==> config.mk <==
export PLATFORM = asap7
export DESIGN_NAME = de_hazard_ctrl
export DESIGN_NICKNAME = d
export VERILOG_FILES = /design/src/rtl/de_hazard_ctrl_pkg.sv /design/src/rtl/de_scoreboard.sv /design/src/rtl/de_hazard_ctrl.sv
export SDC_FILE = /design/constraint.sdc
export NUM_CORES = 1
export LEC_CHECK = 0
export ABC_AREA = 1
export BUFFER_PORTS_ARGS = -buffer_cell BUFx2_ASAP7_75t_R
export CAP_MARGIN = 20
export CORE_AREA = 1 1 15.3 22.6
export CORNER = TC
export DETAILED_ROUTE_END_ITERATION = 12
export DIE_AREA = 0 0 16.3 23.6
export GPL_ROUTABILITY_DRIVEN = 0
export GPL_TIMING_DRIVEN = 0
export PLACE_DENSITY = 0.68
export SLEW_MARGIN = 10
export SYNTH_ARGS = -nofsm -noshare
export SYNTH_HDL_FRONTEND = slang
export SYNTH_HIERARCHICAL = 1
export SYNTH_MINIMUM_KEEP_SIZE = 0
export SYNTH_SLANG_ARGS = --single-unit
==> constraint.sdc <==
# times in ps, capacitances in fF
create_clock -name clk -period 450 [get_ports clk]
set_input_delay 45 -clock clk [delete_from_list [all_inputs] [get_ports clk]]
set_output_delay 45 -clock clk [all_outputs]
set_load 0.5 [all_outputs]
==> src/rtl/de_hazard_ctrl_pkg.sv <==
// Shared constants and types for the decode-stage issue controller and its scoreboard.
package de_hazard_ctrl_pkg;

  localparam int REGNOBITS    = 5;
  localparam int SB_CNT_BITS  = 2;
  localparam int SB_CNT_MAX   = (1 << SB_CNT_BITS) - 1;
  // Cycles after reset release in which a WB to an idle counter is tolerated.
  localparam int SB_RST_GUARD = 3;

  typedef enum logic [0:0] {
    ST_IDLE    = 1'b0,
    ST_BR_WAIT = 1'b1
  } ctrl_state_e;

endpackage

==> src/rtl/de_scoreboard.sv <==
// Per-register pending-write counters: +1 on issue of a writer, -1 on WB, sticky underflow flag.
// Latency: counts visible the cycle after the edge; no backpressure (counter saturates, never wraps).
module de_scoreboard
  import de_hazard_ctrl_pkg::*;
#(
  parameter int NUM_REGS = 32,
  parameter int CNT_BITS = SB_CNT_BITS
) (
  input  logic                               clk,
  input  logic                               reset,
  input  logic                               inc_vld_i,
  input  logic [REGNOBITS-1:0]               inc_rd_i,
  input  logic                               dec_vld_i,
  input  logic [REGNOBITS-1:0]               dec_rd_i,
  output logic [NUM_REGS-1:0][CNT_BITS-1:0]  cnt_o,
  output logic [NUM_REGS-1:0]                busy_vec_o,
  output logic                               uf_err_o
);

  localparam logic [CNT_BITS-1:0] CNT_MAX    = '1;
  localparam logic [1:0]          GUARD_INIT = 2'(SB_RST_GUARD);

  logic [NUM_REGS-1:0][CNT_BITS-1:0] cnt_q, cnt_d;
  logic [NUM_REGS-1:0]               inc_hit, dec_hit;
  logic [1:0]                        guard_q, guard_d;
  logic                              uf_q, uf_d;

  // x0 is never tracked, so both decoders start at register 1.
  always_comb begin
    inc_hit = '0;
    dec_hit = '0;
    for (int r = 1; r < NUM_REGS; r++) begin
      inc_hit[r] = inc_vld_i && (inc_rd_i == REGNOBITS'(r));
      dec_hit[r] = dec_vld_i && (dec_rd_i == REGNOBITS'(r));
    end
  end

  always_comb begin
    cnt_d   = cnt_q;
    uf_d    = uf_q;
    guard_d = (guard_q != 2'd0) ? guard_q - 2'd1 : guard_q;
    for (int r = 1; r < NUM_REGS; r++) begin
      if (inc_hit[r] && !dec_hit[r]) begin
        if (cnt_q[r] != CNT_MAX) cnt_d[r] = cnt_q[r] + 1'b1;
      end else if (dec_hit[r] && !inc_hit[r]) begin
        if (cnt_q[r] != '0)         cnt_d[r] = cnt_q[r] - 1'b1;
        else if (guard_q == 2'd0)   uf_d     = 1'b1;
      end
    end
  end

  always_ff @(posedge clk or posedge reset) begin
    if (reset) begin
      cnt_q   <= '0;
      uf_q    <= 1'b0;
      guard_q <= GUARD_INIT;
    end else begin
      cnt_q   <= cnt_d;
      uf_q    <= uf_d;
      guard_q <= guard_d;
    end
  end

  always_comb begin
    busy_vec_o = '0;
    for (int r = 1; r < NUM_REGS; r++) busy_vec_o[r] = |cnt_q[r];
  end

  assign cnt_o    = cnt_q;
  assign uf_err_o = uf_q;

endmodule

==> src/rtl/de_hazard_ctrl.sv <==
// Decode issue control: RAW/WAW hazard check against the scoreboard, branch-wait FSM, stall/flush.
// Latency: outputs are combinational from state and inputs; backpressure is stall_de/stall_fe.
module de_hazard_ctrl
  import de_hazard_ctrl_pkg::*;
#(
  parameter int NUM_REGS = 32,
  parameter int CNT_BITS = SB_CNT_BITS
) (
  input  logic                 clk,
  input  logic                 reset,
  input  logic                 de_valid,
  input  logic [4:0]           de_rs1,
  input  logic [4:0]           de_rs2,
  input  logic                 de_rs1_used,
  input  logic                 de_rs2_used,
  input  logic [4:0]           de_rd,
  input  logic                 de_wr_reg,
  input  logic                 de_is_br,
  input  logic                 agex_br_resolve,
  input  logic                 agex_br_taken,
  input  logic                 wb_wr_reg,
  input  logic [4:0]           wb_rd,
  output logic                 de_issue,
  output logic                 stall_de,
  output logic                 stall_fe,
  output logic                 flush_de,
  output logic [NUM_REGS-1:0]  busy_vec,
  output logic                 sb_err
);

  localparam logic [CNT_BITS-1:0] CNT_ONE = CNT_BITS'(1);
  localparam logic [CNT_BITS-1:0] CNT_MAX = '1;

  logic [NUM_REGS-1:0][CNT_BITS-1:0] cnt;
  logic [CNT_BITS-1:0]               rs1_cnt, rs2_cnt, rd_cnt;
  logic                              haz_rs1, haz_rs2, haz_waw, hazard;
  logic                              uf_err;
  ctrl_state_e                       state_q, state_d;
  logic                              br_err_q, br_err_d;

  de_scoreboard #(
    .NUM_REGS (NUM_REGS),
    .CNT_BITS (CNT_BITS)
  ) u_sb (
    .clk        (clk),
    .reset      (reset),
    .inc_vld_i  (de_issue && de_wr_reg),
    .inc_rd_i   (de_rd),
    .dec_vld_i  (wb_wr_reg),
    .dec_rd_i   (wb_rd),
    .cnt_o      (cnt),
    .busy_vec_o (busy_vec),
    .uf_err_o   (uf_err)
  );

  assign rs1_cnt = cnt[de_rs1];
  assign rs2_cnt = cnt[de_rs2];
  assign rd_cnt  = cnt[de_rd];

  // A last outstanding write landing in WB this cycle is forwarded by the write-through regfile.
  always_comb begin
    haz_rs1 = de_rs1_used && (de_rs1 != '0) && (rs1_cnt != '0) &&
              !(wb_wr_reg && (wb_rd == de_rs1) && (rs1_cnt == CNT_ONE));
    haz_rs2 = de_rs2_used && (de_rs2 != '0) && (rs2_cnt != '0) &&
              !(wb_wr_reg && (wb_rd == de_rs2) && (rs2_cnt == CNT_ONE));
    haz_waw = de_wr_reg && (rd_cnt == CNT_MAX);
    hazard  = haz_rs1 || haz_rs2 || haz_waw;
  end

  always_comb begin
    state_d  = state_q;
    br_err_d = br_err_q;
    flush_de = (state_q == ST_BR_WAIT) && agex_br_resolve && agex_br_taken;
    de_issue = de_valid && !hazard && (state_q == ST_IDLE) && !flush_de;
    stall_de = de_valid && !de_issue && !flush_de;
    stall_fe = stall_de || (state_q == ST_BR_WAIT);
    case (state_q)
      ST_IDLE: begin
        if (agex_br_resolve)       br_err_d = 1'b1;
        if (de_issue && de_is_br)  state_d  = ST_BR_WAIT;
      end
      ST_BR_WAIT: begin
        if (agex_br_resolve)       state_d  = ST_IDLE;
      end
      default:                     state_d  = ST_IDLE;
    endcase
  end

  always_ff @(posedge clk or posedge reset) begin
    if (reset) begin
      state_q  <= ST_IDLE;
      br_err_q <= 1'b0;
    end else begin
      state_q  <= state_d;
      br_err_q <= br_err_d;
    end
  end

  assign sb_err = br_err_q || uf_err;

endmodule
==> tab_implementation.tex, run 1 <==
\begin{tabular}{lr}
\hline
Metric & Value \\
\hline
\multicolumn{2}{l}{\textbf{Layout}} \\
\quad Area taken by multi-input logic gates & 84.88 sq um \\
\quad Fraction of layout instances using a drive strength above 1 & between 30 and 40\% \\
\quad Filler cell count & between 1500 and 2000 \\
\quad Synth-to-Final Area Change & 21.66\% \\
\quad Final net count & $\sim$1300 \\
\quad Sequential cell area in the final layout & 25.40 sq um \\
\quad Fin cells & about 1400 \\
\quad Number of diodes added for antenna fixing & 0 \\
\multicolumn{2}{l}{\textbf{Setup path}} \\
\quad Cell family contributing the most delay on the critical path & simple AND/OR/NAND/NOR gates \\
\quad Type of the worst setup path & flop to flop \\
\quad CP Launch Type & flop \\
\quad Critical Path Max Stage Delay & 71 ps \\
\quad Critical path arrival & approximately 530 ps \\
\quad Slowest cell on the critical path & DFFASRHQNx1\_ASAP7\_75t\_R \\
\quad Worst endpoint required time & approximately 490 ps \\
\quad WP buf/inv & 3 \\
\quad Nature of the critical path endpoint & flop \\
\quad Biggest fanout along the worst timing path & 5 \\
\quad List of cells traversed by the critical path & INVx2, NOR2x1, OAI21x1, AOI21x1, OAI21x1, NOR2x1, AOI21x1, AOI21x1, NAND3x2, NOR2x2, INVx1, NOR2x1, BUFx10, NAND3x2, NAND3x1, NAND2x1, NOR2x1, NAND2x1, OAI21x1, NAND2x2 \\
\quad Most prevalent standard cell on the critical path & NOR2x1\_ASAP7\_75t\_R \\
\quad Worst-case register-to-register setup slack & -37 ps \\
\multicolumn{2}{l}{\textbf{STA}} \\
\quad Fin Clk Skew & approximately 3.6 ps \\
\quad Normalized max-slew margin & $\sim$63\% \\
\quad Setup Total Neg Slack & -441.3 ps \\
\quad Number of failing setup endpoints in the final timing report & 33 \\
\quad Actual slew at the worst max-slew pin & 117.0 ps \\
\quad Final setup margin & -37.07 ps \\
\quad Maximum clock frequency & just over 2000 MHz \\
\quad Crit share post-route & 108.2\% \\
\quad Minimum clock period after layout & between 400 and 500 ps \\
\quad Setup repair after global routing missed its margin & true \\
\quad Count of pins over their slew limit & 0 \\
\quad Final hold violations & 0 \\
\multicolumn{2}{l}{\textbf{Outcome}} \\
\quad Status & finished, violations left \\
\quad Violations in the final reports & negative setup slack \\
\multicolumn{2}{l}{\textbf{Global route}} \\
\quad Wire length of the first global-routing pass & 4977 microns \\
\quad Global-route usage over all layers & between 10\% and 20\% \\
\quad Number of global-route vias before repair & just over 9000 \\
\quad Global route total overflow & 0 \\
\quad Pin count of the biggest net entering global routing & 27 \\
\multicolumn{2}{l}{\textbf{Floorplanning}} \\
\quad Standard-cell row count & 79 \\
\quad Die Footprint & between 300 and 400 sq um \\
\quad Die span in x & approximately 16 microns \\
\quad Core region area & around 300 sq um \\
\quad Initial cell density of the core & approximately 40\% \\
\quad Number of top-level design ports & between 60 and 70 \\
\quad Height of the die & around 24 microns \\
\multicolumn{2}{l}{\textbf{Power}} \\
\quad Power per cell area & roughly 6400 nW/um\^{}2 \\
\quad Peak supply drop & 0.002371 V \\
\quad Leakage power & 123.7 nW \\
\multicolumn{2}{l}{\textbf{Drt}} \\
\quad Final antenna-violating net count & 0 \\
\quad Top routing layer in use & M5 \\
\quad DRC violations left & 0 \\
\quad Wire length on M4 & between 200 and 250 microns \\
\quad WL final & around 3400 microns \\
\quad WL M3 & a little under 2000 microns \\
\quad Routed length per placed instance & 2.376 microns \\
\quad Detailed router's first-iteration violation count & 150 \\
\quad First-pass iteration count of the detailed router & 4 \\
\quad Detail-routed via count per cell & between 6 and 7 \\
\quad Routed length on M2 & between 1000 and 1500 microns \\
\quad Vias & 9741 \\
\multicolumn{2}{l}{\textbf{Logic synthesis}} \\
\quad Top cell type by total area after synthesis & DFFASRHQNx1\_ASAP7\_75t\_R \\
\quad Yosys warnings & 33 \\
\quad Fraction of synthesized cell area taken by the top area cell type & roughly a fifth \\
\quad Number of library cell types mapped by synthesis & 41 \\
\quad Gate Count Post-Synth & $\sim$1000 \\
\quad Cells taking the most area after synthesis & DFFASRHQNx1\_ASAP7\_75t\_R (21\%), OAI21x1\_ASAP7\_75t\_R (13\%), NOR2x1\_ASAP7\_75t\_R (9.0\%) \\
\quad Asr flop ratio synth & 100.0\% \\
\quad Number of storage elements in the synthesis netlist & 67 \\
\quad Combined area of all synthesized cells & approximately 120 sq um \\
\quad Post-synthesis sequential area ratio & about a fifth \\
\quad Most used flip-flop cell after synthesis & DFFASRHQNx1\_ASAP7\_75t\_R \\
\quad Syn avg cell area & $\sim$0.12 sq um \\
\multicolumn{2}{l}{\textbf{Place}} \\
\quad Port Buffers & between 50 and 60 \\
\quad Placed wire-length estimate & 2687 microns \\
\quad Post-placement worst setup slack & -149.9 ps \\
\quad Cell total after placement & 1329 \\
\multicolumn{2}{l}{\textbf{Clocking}} \\
\quad Skew-Pair Late Insertion Delay & around 57 ps \\
\quad CTS tree & done \\
\quad Number of sinks handled by clock tree synthesis & 67 \\
\quad Number of buffers on the longest clock path & 2 \\
\quad Clock root buffer master & BUFx8\_ASAP7\_75t\_R \\
\quad Cts bufs inserted & 9 \\
\quad Clock slew at the register clock pins of the worst setup and hold paths & approximately 15 ps \\
\quad Deepest level of the CTS H-tree & 3 \\
\multicolumn{2}{l}{\textbf{Run}} \\
\quad MaxCap Viol Count & 0 \\
\multicolumn{2}{l}{\textbf{Min path}} \\
\quad Hold/Removal Path Class & input port to asynchronous set/reset pin \\
\hline
\end{tabular}
-- per-layer routing --
layer / GRT usage (%) / vias to the layer above
M3: 25.05 / 459
M2: 19.58 / 5471
M6: 0 / 0
M7: 0 / -
M1: - / 3701
M5: 4.800 / 0
M4: 2.043 / 110
-- state kept, by name (all words and copies together) (netlist names) --
signal and count:
u_sb/uf_err_o 1, br_err_q 1, u_sb/cnt_o 62, u_sb/guard_q 2, state_q 1
-- metrics by stage --
step / hold WS [ps] / power, mW / cell area [sq um] / util (%)
after floorplan: 28.96 / 0.6248 / 123.7 / -
after global placement: 48.17 / 0.7195 / 132.4 / 43.53
after detailed placement: 49.68 / 0.7253 / 133.0 / 43.74
after CTS: 3.067 / 0.9291 / 143.9 / 47.33
after global routing: 4.511 / 0.9792 / 146.9 / 48.29
final: 6.446 / 0.9430 / 146.9 / 48.29
-- cell type report --
cell class                      count  share of cell area, %
Tap cell                          158                  3.137
Multi-Input combinational cell    749                  57.80
Sequential cell                    67                  17.30
Clock buffer                       12                  1.291
Timing Repair Buffer              134                  8.479
Buffer                             40                  3.247
Tie cell                           70                  2.085
Inverter                          186                  6.454
Clock inverter                      4                 0.2085
-- worst min-delay path, delay by kind of cell --
kind / cells / cell delay (ps)
buffers and inverters: 3 / 45
-- cells in the final DEF, fill, tap and decap left out, types with 13 or more instances in the layout --
cell type,n
NOR3x1_ASAP7_75t_R,13
NAND3x1_ASAP7_75t_R,26
BUFx3_ASAP7_75t_R,67
OR3x1_ASAP7_75t_R,13
DFFASRHQNx1_ASAP7_75t_R,67
INVx2_ASAP7_75t_R,65
INVx1_ASAP7_75t_R,111
NOR2x1_ASAP7_75t_R,118
TIEHIx1_ASAP7_75t_R,67
BUFx2_ASAP7_75t_R,67
OA21x2_ASAP7_75t_R,24
NOR2x2_ASAP7_75t_R,18
AOI21x1_ASAP7_75t_R,65
OAI21x1_ASAP7_75t_R,130
AND3x1_ASAP7_75t_R,56
BUFx6f_ASAP7_75t_R,27
NAND3x2_ASAP7_75t_R,15
XOR2x2_ASAP7_75t_R,24
AO21x1_ASAP7_75t_R,31
AND2x2_ASAP7_75t_R,41
NAND2x2_ASAP7_75t_R,21
NAND2x1_ASAP7_75t_R,89
-- synthesized netlist by cell type, types with 6 or more instances --
cell type                number
INVx1_ASAP7_75t_R           164
OAI21x1_ASAP7_75t_R         130
NOR2x1_ASAP7_75t_R          124
NAND2x1_ASAP7_75t_R         103
DFFASRHQNx1_ASAP7_75t_R      67
AOI21x1_ASAP7_75t_R          65
AND3x1_ASAP7_75t_R           57
AND2x2_ASAP7_75t_R           43
NAND3x1_ASAP7_75t_R          38
AO21x1_ASAP7_75t_R           32
OA21x2_ASAP7_75t_R           24
XOR2x2_ASAP7_75t_R           24
BUFx6f_ASAP7_75t_R           14
NOR3x1_ASAP7_75t_R           13
OR3x1_ASAP7_75t_R            13
INVx2_ASAP7_75t_R            12
NOR2x2_ASAP7_75t_R           12
MAJx2_ASAP7_75t_R            10
BUFx2_ASAP7_75t_R             9
BUFx3_ASAP7_75t_R             9
AO22x1_ASAP7_75t_R            8
BUFx4f_ASAP7_75t_R            8
XNOR2x2_ASAP7_75t_R           8
NAND2x2_ASAP7_75t_R           7
INVx3_ASAP7_75t_R             6
OA22x2_ASAP7_75t_R            6
OAI22x1_ASAP7_75t_R           6
-- repair_timing --
item,in CTS,in global routing
gates cloned,2,0
setup buffers,52,22
pin swaps,42,40
endpoints found under the hold margin,2,0
hold buffers,1,0
gates resized for setup,93,22
setup endpoints to repair,59,54
-- final timing paths --
kind / startpoint / end / cells past startpoint
min in group clk: de_is_br / state_q / 3
min: reset / br_err_q / 3
max reg2reg: u_sb/cnt_o[5] / u_sb/uf_err_o / 20
max in group asynchronous: reset / u_sb/guard_q[0] / 4
min reg2reg: u_sb/guard_q[1] / u_sb/guard_q[1] / 1
max: u_sb/cnt_o[5] / u_sb/uf_err_o / 20
-- kinds of logic (layout without fill, tap and decap cells) --
group	count (synthesis)	count (layout)	synth area share (%)
adder cells (fa/ha/maj)	10	10	1.087
AND/OR/NAND/NOR	423	423	35.40
flip-flops	67	67	21.04
buffers and inverters	227	376	11.08
AO/OA/AOI/OAI	283	283	26.89
XOR/XNOR	33	33	4.397
other	3	70	0.1087
-- power breakdown --
group	internal [mW]	total (mW)	switching, mW
Combinational	0.229	0.546	0.317
Sequential	0.205	0.243	0.0388
Clock	0.0830	0.154	0.0709
(Power assumes the default switching activity.)
==> inputs of run 2 (changes only) <==
- CORE_AREA: 1 1 15.3 22.6 -> 1 1 13.1 19.3
- DIE_AREA: 0 0 16.3 23.6 -> 0 0 14.1 20.3
- PLACE_DENSITY: 0.68 -> 0.87
==> run 2 against run 1 <==
  * The run still ends with negative setup slack unresolved
  * Global-route usage up 3.0 points
  * Sequential cell count unchanged
  * Critical path depth unchanged
  * Register-to-register slack about the same
  * Via count up 3.9%
  * Core utilization up 19 points
  * Worst hold slack better by 3.8 ps
==> tab_implementation.tex, run 2 (same netlist as run 1, synthesis figures left out) <==
\begin{tabular}{lr}
\hline
Metric & Value \\
\hline
\multicolumn{2}{l}{\textbf{Setup path}} \\
\quad Worst endpoint required time & 501 ps (+11 ps) \\
\quad Nature of the critical path endpoint & flop \\
\quad R2r worst-path depth & 20 (unchanged) \\
\quad Worst-case register-to-register setup slack & -38 ps (about the same) \\
\quad Critical path arrival & 539 ps (+12 ps) \\
\quad CP Launch Type & flop \\
\quad Worst reg2reg startpoint & u\_sb/cnt\_o[58] \\
\quad Type of the worst setup path & flop to flop \\
\quad FF-to-FF End & u\_sb/uf\_err\_o \\
\quad Biggest fanout along the worst timing path & 4 (-1) \\
\multicolumn{2}{l}{\textbf{Power}} \\
\quad Power per cell area & 6426 nW/um\^{}2 (about the same) \\
\quad Peak supply drop & 0.002177 V (-8.2\%) \\
\quad Total power of the final layout & 0.9358 mW (-0.76\%) \\
\quad Leakage power & 121.4 nW (-1.9\%) \\
\multicolumn{2}{l}{\textbf{Outcome}} \\
\quad Status & finished, violations left \\
\quad Violations in the final reports & negative setup slack \\
\multicolumn{2}{l}{\textbf{Clocking}} \\
\quad Skew-Pair Late Insertion Delay & 67 ps (+10 ps) \\
\quad Cts bufs inserted & 9 (unchanged) \\
\quad Clock slew at the register clock pins of the worst setup and hold paths & 22 ps (+7 ps) \\
\quad Clock root buffer master & BUFx4\_ASAP7\_75t\_R \\
\quad Deepest level of the CTS H-tree & 3 (unchanged) \\
\quad Number of buffers on the longest clock path & 2 (unchanged) \\
\quad CTS tree & done \\
\quad Number of sinks handled by clock tree synthesis & 67 (unchanged) \\
\multicolumn{2}{l}{\textbf{Drt}} \\
\quad Detailed router's first-iteration violation count & 150 (unchanged) \\
\quad Vias & 10123 (+3.9\%) \\
\quad DRC violations left & 0 (unchanged) \\
\quad Routed length per placed instance & 2.324 microns (-2.2\%) \\
\quad WL final & 3249 microns (-3.7\%) \\
\quad First-pass iteration count of the detailed router & 4 (unchanged) \\
\quad Detail-routed via count per cell & 7.241 (+5.6\%) \\
\quad Final antenna-violating net count & 0 (unchanged) \\
\multicolumn{2}{l}{\textbf{STA}} \\
\quad Crit share post-route & 108.4\% (+0.18 points) \\
\quad Final setup margin & -37.87 ps (-0.7993 ps) \\
\quad Worst hold margin & 10.28 ps (+3.834 ps) \\
\quad Fin Clk Skew & 4.447 ps (+0.8059 ps) \\
\quad Number of failing setup endpoints in the final timing report & 36 (+9.1\%) \\
\quad Actual slew at the worst max-slew pin & 103.7 ps (-13.33 ps) \\
\quad Normalized max-slew margin & 67.61\% (+4.2 points) \\
\quad Count of pins over their slew limit & 0 (unchanged) \\
\quad Setup repair after global routing missed its margin & true \\
\quad Final hold violations & 0 (unchanged) \\
\quad Maximum clock frequency & 2050 MHz (-0.16\%) \\
\quad Minimum clock period after layout & 487.9 ps (+0.7993 ps) \\
\multicolumn{2}{l}{\textbf{Floorplanning}} \\
\quad Die Footprint & 286.2 sq um (-26\%) \\
\quad Core region area & 217.8 sq um (-28\%) \\
\quad Standard-cell row count & 67 (-15\%) \\
\quad Number of top-level design ports & 67 (unchanged) \\
\quad Height of the die & 20.30 microns (-14\%) \\
\quad Initial cell density of the core & 55.41\% (+16 points) \\
\quad Die span in x & 14.10 microns (-13\%) \\
\multicolumn{2}{l}{\textbf{Layout}} \\
\quad Synth-to-Final Area Change & 20.65\% \\
\quad Commonest cells after routing, fill and taps aside & OAI21x1\_ASAP7\_75t\_R (130), NOR2x1\_ASAP7\_75t\_R (121), INVx1\_ASAP7\_75t\_R (110), NAND2x1\_ASAP7\_75t\_R (85), BUFx3\_ASAP7\_75t\_R (73) \\
\quad Post-layout utilization of the core & 66.86\% (+19 points) \\
\quad Fraction of layout instances using a drive strength above 1 & 36.39\% (+0.18 points) \\
\quad Fin cells & 1398 (-1.5\%) \\
\quad Number of diodes added for antenna fixing & 0 (unchanged) \\
\quad Flip-flop count of the largest register, all copies and words added & 62 (unchanged) \\
\quad Final net count & 1290 (+0.23\%) \\
\quad Final std cell area, no fill & 145.6 sq um (-0.82\%) \\
\quad Most common cell after layout, fill and taps aside & OAI21x1\_ASAP7\_75t\_R \\
\multicolumn{2}{l}{\textbf{Global route}} \\
\quad Number of global-route vias before repair & 9307 (+2.7\%) \\
\quad Wire length of the first global-routing pass & 4795 microns (-3.7\%) \\
\quad Global Route M3 Usage & 31.43\% (+6.4 points) \\
\quad Global-route usage over all layers & 13.73\% (+3.0 points) \\
\quad Global routing's busiest layer & M3 \\
\quad Global route total overflow & 0 (unchanged) \\
\quad Pin count of the biggest net entering global routing & 28 (+3.7\%) \\
\quad Fraction of M4 tracks used by global routing & 2.512\% (+0.47 points) \\
\quad M2 track demand over resource in global routing & 24.96\% (+5.4 points) \\
\multicolumn{2}{l}{\textbf{Place}} \\
\quad Cell total after placement & 1305 (-1.8\%) \\
\quad Port Buffers & 56 (unchanged) \\
\quad Area of placed instances & 132.3 sq um (-0.53\%) \\
\quad Placed wire-length estimate & 2461 microns (-8.4\%) \\
\multicolumn{2}{l}{\textbf{Run}} \\
\quad MaxCap Viol Count & 0 (unchanged) \\
\multicolumn{2}{l}{\textbf{Min path}} \\
\quad Hold/Removal Path Class & input port to asynchronous set/reset pin \\
\hline
\end{tabular}
[run 2: cell types whose count changed in the layout (fill, tap and decap cells not counted), sizes merged]
cell | before | now
INV | 190 | 186
BUF | 186 | 192
[run 2: what timing repair did]
item | in CTS | in global routing
cloned | 2 | 0
setup buffers | 58 | 15
pin swaps | 41 | 21
hold endpoints to repair | 19 | 0
hold buffers | 4 | 0
setup endpoints to repair | 57 | 46
gates resized for setup | 86 | 19
[run 2: how the worst max path moves through the flow]
stage / start / to / slack, ps / cells past startpoint
floorplan: u_sb/cnt_o[63] / u_sb/uf_err_o / 0.4 / 19
global placement: de_rd[0] / u_sb/uf_err_o / -123 / 22
detailed placement: de_rd[0] / u_sb/uf_err_o / -127 / 22
CTS: u_sb/cnt_o[62] / u_sb/uf_err_o / -32 / 20
global route: u_sb/cnt_o[20] / u_sb/uf_err_o / -46 / 20
finish: u_sb/cnt_o[58] / u_sb/uf_err_o / -38 / 20
[run 2: report_power, final]
group          internal [mW]  total, mW  switching, mW  leakage [nW]
sequential             0.204      0.240         0.0363          11.1
combinational          0.233      0.555          0.322           108
clock                 0.0786      0.141         0.0623          2.47
[run 2: final cells by class]
type / count / area, sq um
Buffer: 40 / 4.768
Inverter: 186 / 9.492
Fill cell: 1059 / 72.20
Timing Repair Buffer: 137 / 12.13
Sequential cell: 67 / 25.40
Multi-Input combinational cell: 749 / 84.96
Tap cell: 134 / 3.907
Clock buffer: 15 / 1.925
Tie cell: 70 / 3.062
[run 2: routing by layer]
metal  vias to the layer above  routed length [microns]
M7                           -                       10
M6                           6                        4
M5                          12                      212
M4                         165                      317
M3                         729                     1805
M2                        5503                      899
M1                        3708                        -
[run 2: metrics by stage]
stage	worst slack (ps)	setup TNS, ps
2_1_floorplan	0.4110	0
3_3_place_gp	-122.9	-4551
3_5_place_dp	-127.1	-4815
4_1_cts	-31.63	-410.6
5_1_grt	-46.31	-874.3
6_report	-37.87	-503.3
[run 2: critical path, stage by stage (launching register included)]
cell and delay (ps):
DFFASRHQNx1_ASAP7_75t_R 68, INVx2_ASAP7_75t_R 22, INVx1_ASAP7_75t_R 18, OR3x1_ASAP7_75t_R 34, AOI21x1_ASAP7_75t_R 21, OAI21x1_ASAP7_75t_R 16
NAND3x1_ASAP7_75t_R 23, NAND2x2_ASAP7_75t_R 20, NAND3x2_ASAP7_75t_R 26, NOR2x2_ASAP7_75t_R 19, BUFx6f_ASAP7_75t_R 22, NAND2x2_ASAP7_75t_R 11
NOR2x2_ASAP7_75t_R 23, BUFx6f_ASAP7_75t_R 28, AOI21x1_ASAP7_75t_R 14, NAND2x1_ASAP7_75t_R 16, OAI21x1_ASAP7_75t_R 13, NOR2x1_ASAP7_75t_R 19
AOI21x1_ASAP7_75t_R 16, NOR2x1_ASAP7_75t_R 20, NAND2x2_ASAP7_75t_R 12
==> inputs of run 3 (changes only) <==
- RECOVER_POWER: unset -> 50
==> run 3 against run 2 <==
  * The flow still finishes with violations (negative setup slack)
  * Clock skew down 0.10 ps
  * Clock power about the same
  * Critical path type unchanged
  * Sequential cell count unchanged
  * Clock-buffer cell count unchanged
  * Setup slack about the same
  * Global-route usage unchanged
  * Core utilization down 0.23 points
==> tab_implementation.tex, run 3 (same netlist as run 1, synthesis figures left out) <==
\begin{tabular}{lr}
\hline
Metric & Value \\
\hline
\multicolumn{2}{l}{\textbf{Setup path}} \\
\quad Cell family contributing the most delay on the critical path & simple AND/OR/NAND/NOR gates \\
\quad Type of the worst setup path & flop to flop \\
\quad Worst reg2reg startpoint & u\_sb/cnt\_o[58] \\
\quad Critical Path Max Stage Delay & 68 ps (about the same) \\
\quad Worst endpoint required time & 501 ps (about the same) \\
\quad Worst-case register-to-register setup slack & -38 ps (about the same) \\
\quad R2r worst-path depth & 20 (unchanged) \\
\quad CP Launch Type & flop \\
\quad Slowest cell on the critical path & DFFASRHQNx1\_ASAP7\_75t\_R \\
\quad Critical path arrival & 539 ps (about the same) \\
\quad List of cells traversed by the critical path & INVx2, INVx1, OR3x1, AOI21x1, OAI21x1, NAND3x1, NAND2x2, NAND3x2, NOR2x2, BUFx6f, NAND2x2, NOR2x2, BUFx6f, AOI21x1, NAND2x1, OAI21x1, NOR2x1, AOI21x1, NOR2x1, NAND2x2 \\
\quad FF-to-FF End & u\_sb/uf\_err\_o \\
\quad Nature of the critical path endpoint & flop \\
\quad Biggest fanout along the worst timing path & 4 (unchanged) \\
\quad WP buf/inv & 4 (unchanged) \\
\multicolumn{2}{l}{\textbf{Drt}} \\
\quad Routed length per placed instance & 2.324 microns (unchanged) \\
\quad WL M3 & 1804 microns (about the same) \\
\quad Detailed router's first-iteration violation count & 150 (unchanged) \\
\quad Vias & 10114 (-0.089\%) \\
\quad First-pass iteration count of the detailed router & 4 (unchanged) \\
\quad WL final & 3249 microns (unchanged) \\
\quad Final antenna-violating net count & 0 (unchanged) \\
\quad Routed length on M2 & 900 microns (+0.11\%) \\
\quad Detail-routed via count per cell & 7.235 (about the same) \\
\quad DRC violations left & 0 (unchanged) \\
\quad Wire length on M4 & 316 microns (-0.32\%) \\
\multicolumn{2}{l}{\textbf{Outcome}} \\
\quad Violations in the final reports & negative setup slack \\
\quad Status & finished, violations left \\
\multicolumn{2}{l}{\textbf{Place}} \\
\quad Cell total after placement & 1305 (unchanged) \\
\quad Post-placement worst setup slack & -127.1 ps (unchanged) \\
\quad Placed wire-length estimate & 2461 microns (unchanged) \\
\quad Port Buffers & 56 (unchanged) \\
\multicolumn{2}{l}{\textbf{Clocking}} \\
\quad Deepest level of the CTS H-tree & 3 (unchanged) \\
\quad Clock root buffer master & BUFx4\_ASAP7\_75t\_R \\
\quad Cts bufs inserted & 9 (unchanged) \\
\quad Number of sinks handled by clock tree synthesis & 67 (unchanged) \\
\quad CTS tree & done \\
\quad Number of buffers on the longest clock path & 2 (unchanged) \\
\quad Clock slew at the register clock pins of the worst setup and hold paths & 22 ps (about the same) \\
\quad Skew-Pair Late Insertion Delay & 67 ps (about the same) \\
\multicolumn{2}{l}{\textbf{Layout}} \\
\quad Post-layout utilization of the core & 66.62\% (-0.23 points) \\
\quad Commonest cells after routing, fill and taps aside & OAI21x1\_ASAP7\_75t\_R (130), NOR2x1\_ASAP7\_75t\_R (121), INVx1\_ASAP7\_75t\_R (111), NAND2x1\_ASAP7\_75t\_R (85), BUFx3\_ASAP7\_75t\_R (73) \\
\quad Fraction of layout instances using a drive strength above 1 & 36.31\% (-0.079 points) \\
\quad Fin cells & 1398 (unchanged) \\
\quad Filler cell count & 1060 (+0.094\%) \\
\quad Flip-flop count of the largest register, all copies and words added & 62 (unchanged) \\
\quad Number of diodes added for antenna fixing & 0 (unchanged) \\
\quad Most common cell after layout, fill and taps aside & OAI21x1\_ASAP7\_75t\_R \\
\quad Synth-to-Final Area Change & 20.23\% \\
\quad Final net count & 1290 (unchanged) \\
\multicolumn{2}{l}{\textbf{Floorplanning}} \\
\quad Core region area & 217.8 sq um (unchanged) \\
\quad Number of top-level design ports & 67 (unchanged) \\
\quad Initial cell density of the core & 55.41\% (unchanged) \\
\quad Height of the die & 20.30 microns (unchanged) \\
\quad Standard-cell row count & 67 (unchanged) \\
\quad Die Footprint & 286.2 sq um (unchanged) \\
\quad Die span in x & 14.10 microns (unchanged) \\
\multicolumn{2}{l}{\textbf{STA}} \\
\quad Maximum clock frequency & 2050 MHz (unchanged) \\
\quad Minimum clock period after layout & 487.9 ps (-0.0009000 ps) \\
\quad Setup Total Neg Slack & -503.9 ps (-0.5720 ps) \\
\quad Final hold violations & 0 (unchanged) \\
\quad Normalized max-slew margin & 54.13\% (-13 points) \\
\quad Crit share post-route & 108.4\% (about the same) \\
\quad Count of pins over their slew limit & 0 (unchanged) \\
\quad Actual slew at the worst max-slew pin & 146.8 ps (+43.11 ps) \\
\quad Fin Clk Skew & 4.345 ps (-0.1020 ps) \\
\quad Number of failing setup endpoints in the final timing report & 36 (unchanged) \\
\quad Final setup margin & -37.86 ps (+0.0009000 ps) \\
\quad Setup repair after global routing missed its margin & true \\
\multicolumn{2}{l}{\textbf{Global route}} \\
\quad Global route total overflow & 0 (unchanged) \\
\quad Wire length of the first global-routing pass & 4795 microns (unchanged) \\
\quad Pin count of the biggest net entering global routing & 28 (unchanged) \\
\quad Global-route usage over all layers & 13.73\% (unchanged) \\
\quad Number of global-route vias before repair & 9307 (unchanged) \\
\multicolumn{2}{l}{\textbf{Power}} \\
\quad Relative contribution of the clock network to total power & 15.1\% (about the same) \\
\quad Portion of total power attributed to sequential cells & 25.7\% (about the same) \\
\quad Power per cell area & 6437 nW/um\^{}2 (+0.18\%) \\
\quad Peak supply drop & 0.002177 V (about the same) \\
\quad Psw & 0.4202 mW (about the same) \\
\quad Leakage power & 120.5 nW (-0.75\%) \\
\quad Relative contribution of combinational cells to total power & 59.3\% (about the same) \\
\quad Internal cell power & 0.5139 mW (-0.25\%) \\
\quad Switching share of total power & 44.98\% (+0.046 points) \\
\multicolumn{2}{l}{\textbf{Min path}} \\
\quad Hold/Removal Path Class & input port to asynchronous set/reset pin \\
\multicolumn{2}{l}{\textbf{Run}} \\
\quad MaxCap Viol Count & 0 (unchanged) \\
\hline
\end{tabular}
[run 3: cell types whose count changed in the layout (fill, tap and decap cells not counted)]
cell                 before  now
INVx1_ASAP7_75t_R       110  111
BUFx16f_ASAP7_75t_R       2    0
INVx2_ASAP7_75t_R        65   64
BUFx2_ASAP7_75t_R        70   72
[run 3: timing repair]
action,in CTS,in global routing
hold endpoints to repair,19,0
gates cloned,2,0
setup endpoints to repair,57,46
resized for setup,86,19
pin swaps,41,21
setup buffers,58,15
hold buffers,4,0
[run 3: tightest hold or removal path, stage by stage]
cell and delay, ps:
BUFx2_ASAP7_75t_R 15, BUFx2_ASAP7_75t_R 18, BUFx2_ASAP7_75t_R 18, INVx1_ASAP7_75t_R 10
[run 3: worst max-delay path by stage]
stage	start	to	cells after the start
global route	u_sb/cnt_o[20]	u_sb/uf_err_o	20
detailed placement	de_rd[0]	u_sb/uf_err_o	22
finish	u_sb/cnt_o[58]	u_sb/uf_err_o	20
global placement	de_rd[0]	u_sb/uf_err_o	22
floorplan	u_sb/cnt_o[63]	u_sb/uf_err_o	19
CTS	u_sb/cnt_o[62]	u_sb/uf_err_o	20
[run 3: metal layers]
| layer | part of all wire, % | GRT usage [%] |
|---|---|---|
| M2 | 28 | 24.96 |
| M3 | 56 | 31.43 |
| M4 | 9.7 | 2.512 |
| M5 | 6.5 | 6.981 |
| M6 | 0.12 | 0.1132 |
| M7 | 0.31 | 0.3750 |
[run 3: area by class of cell]
class | count | area, sq um | share of cell area, %
Buffer | 40 | 4.768 | 3.285
Clock buffer | 15 | 1.925 | 1.326
Inverter | 186 | 9.477 | 6.530
Multi-Input combinational cell | 749 | 84.96 | 58.54
Sequential cell | 67 | 25.40 | 17.50
Tap cell | 134 | 3.907 | 2.692
Tie cell | 70 | 3.062 | 2.110
Timing Repair Buffer | 137 | 11.63 | 8.017
[run 3: power groups by stage]
stage                     registers [mW]  logic [mW]  clock network [mW]
after floorplan                    0.245       0.379                   0
after global placement             0.250       0.462                   0
after detailed placement           0.251       0.468                   0
after CTS                          0.239       0.531               0.142
after global routing               0.243       0.573               0.148
final                              0.240       0.554               0.141
[run 3: metrics by stage]
step | power [mW] | cell area (sq um) | hold WS [ps]
after floorplan | 0.6248 | 123.7 | 28.96
after global placement | 0.7119 | 131.7 | 47.97
after detailed placement | 0.7185 | 132.3 | 49.48
after CTS | 0.9126 | 143.4 | 8.400
after global routing | 0.9633 | 145.1 | 7.291
final | 0.9343 | 145.1 | 9.035
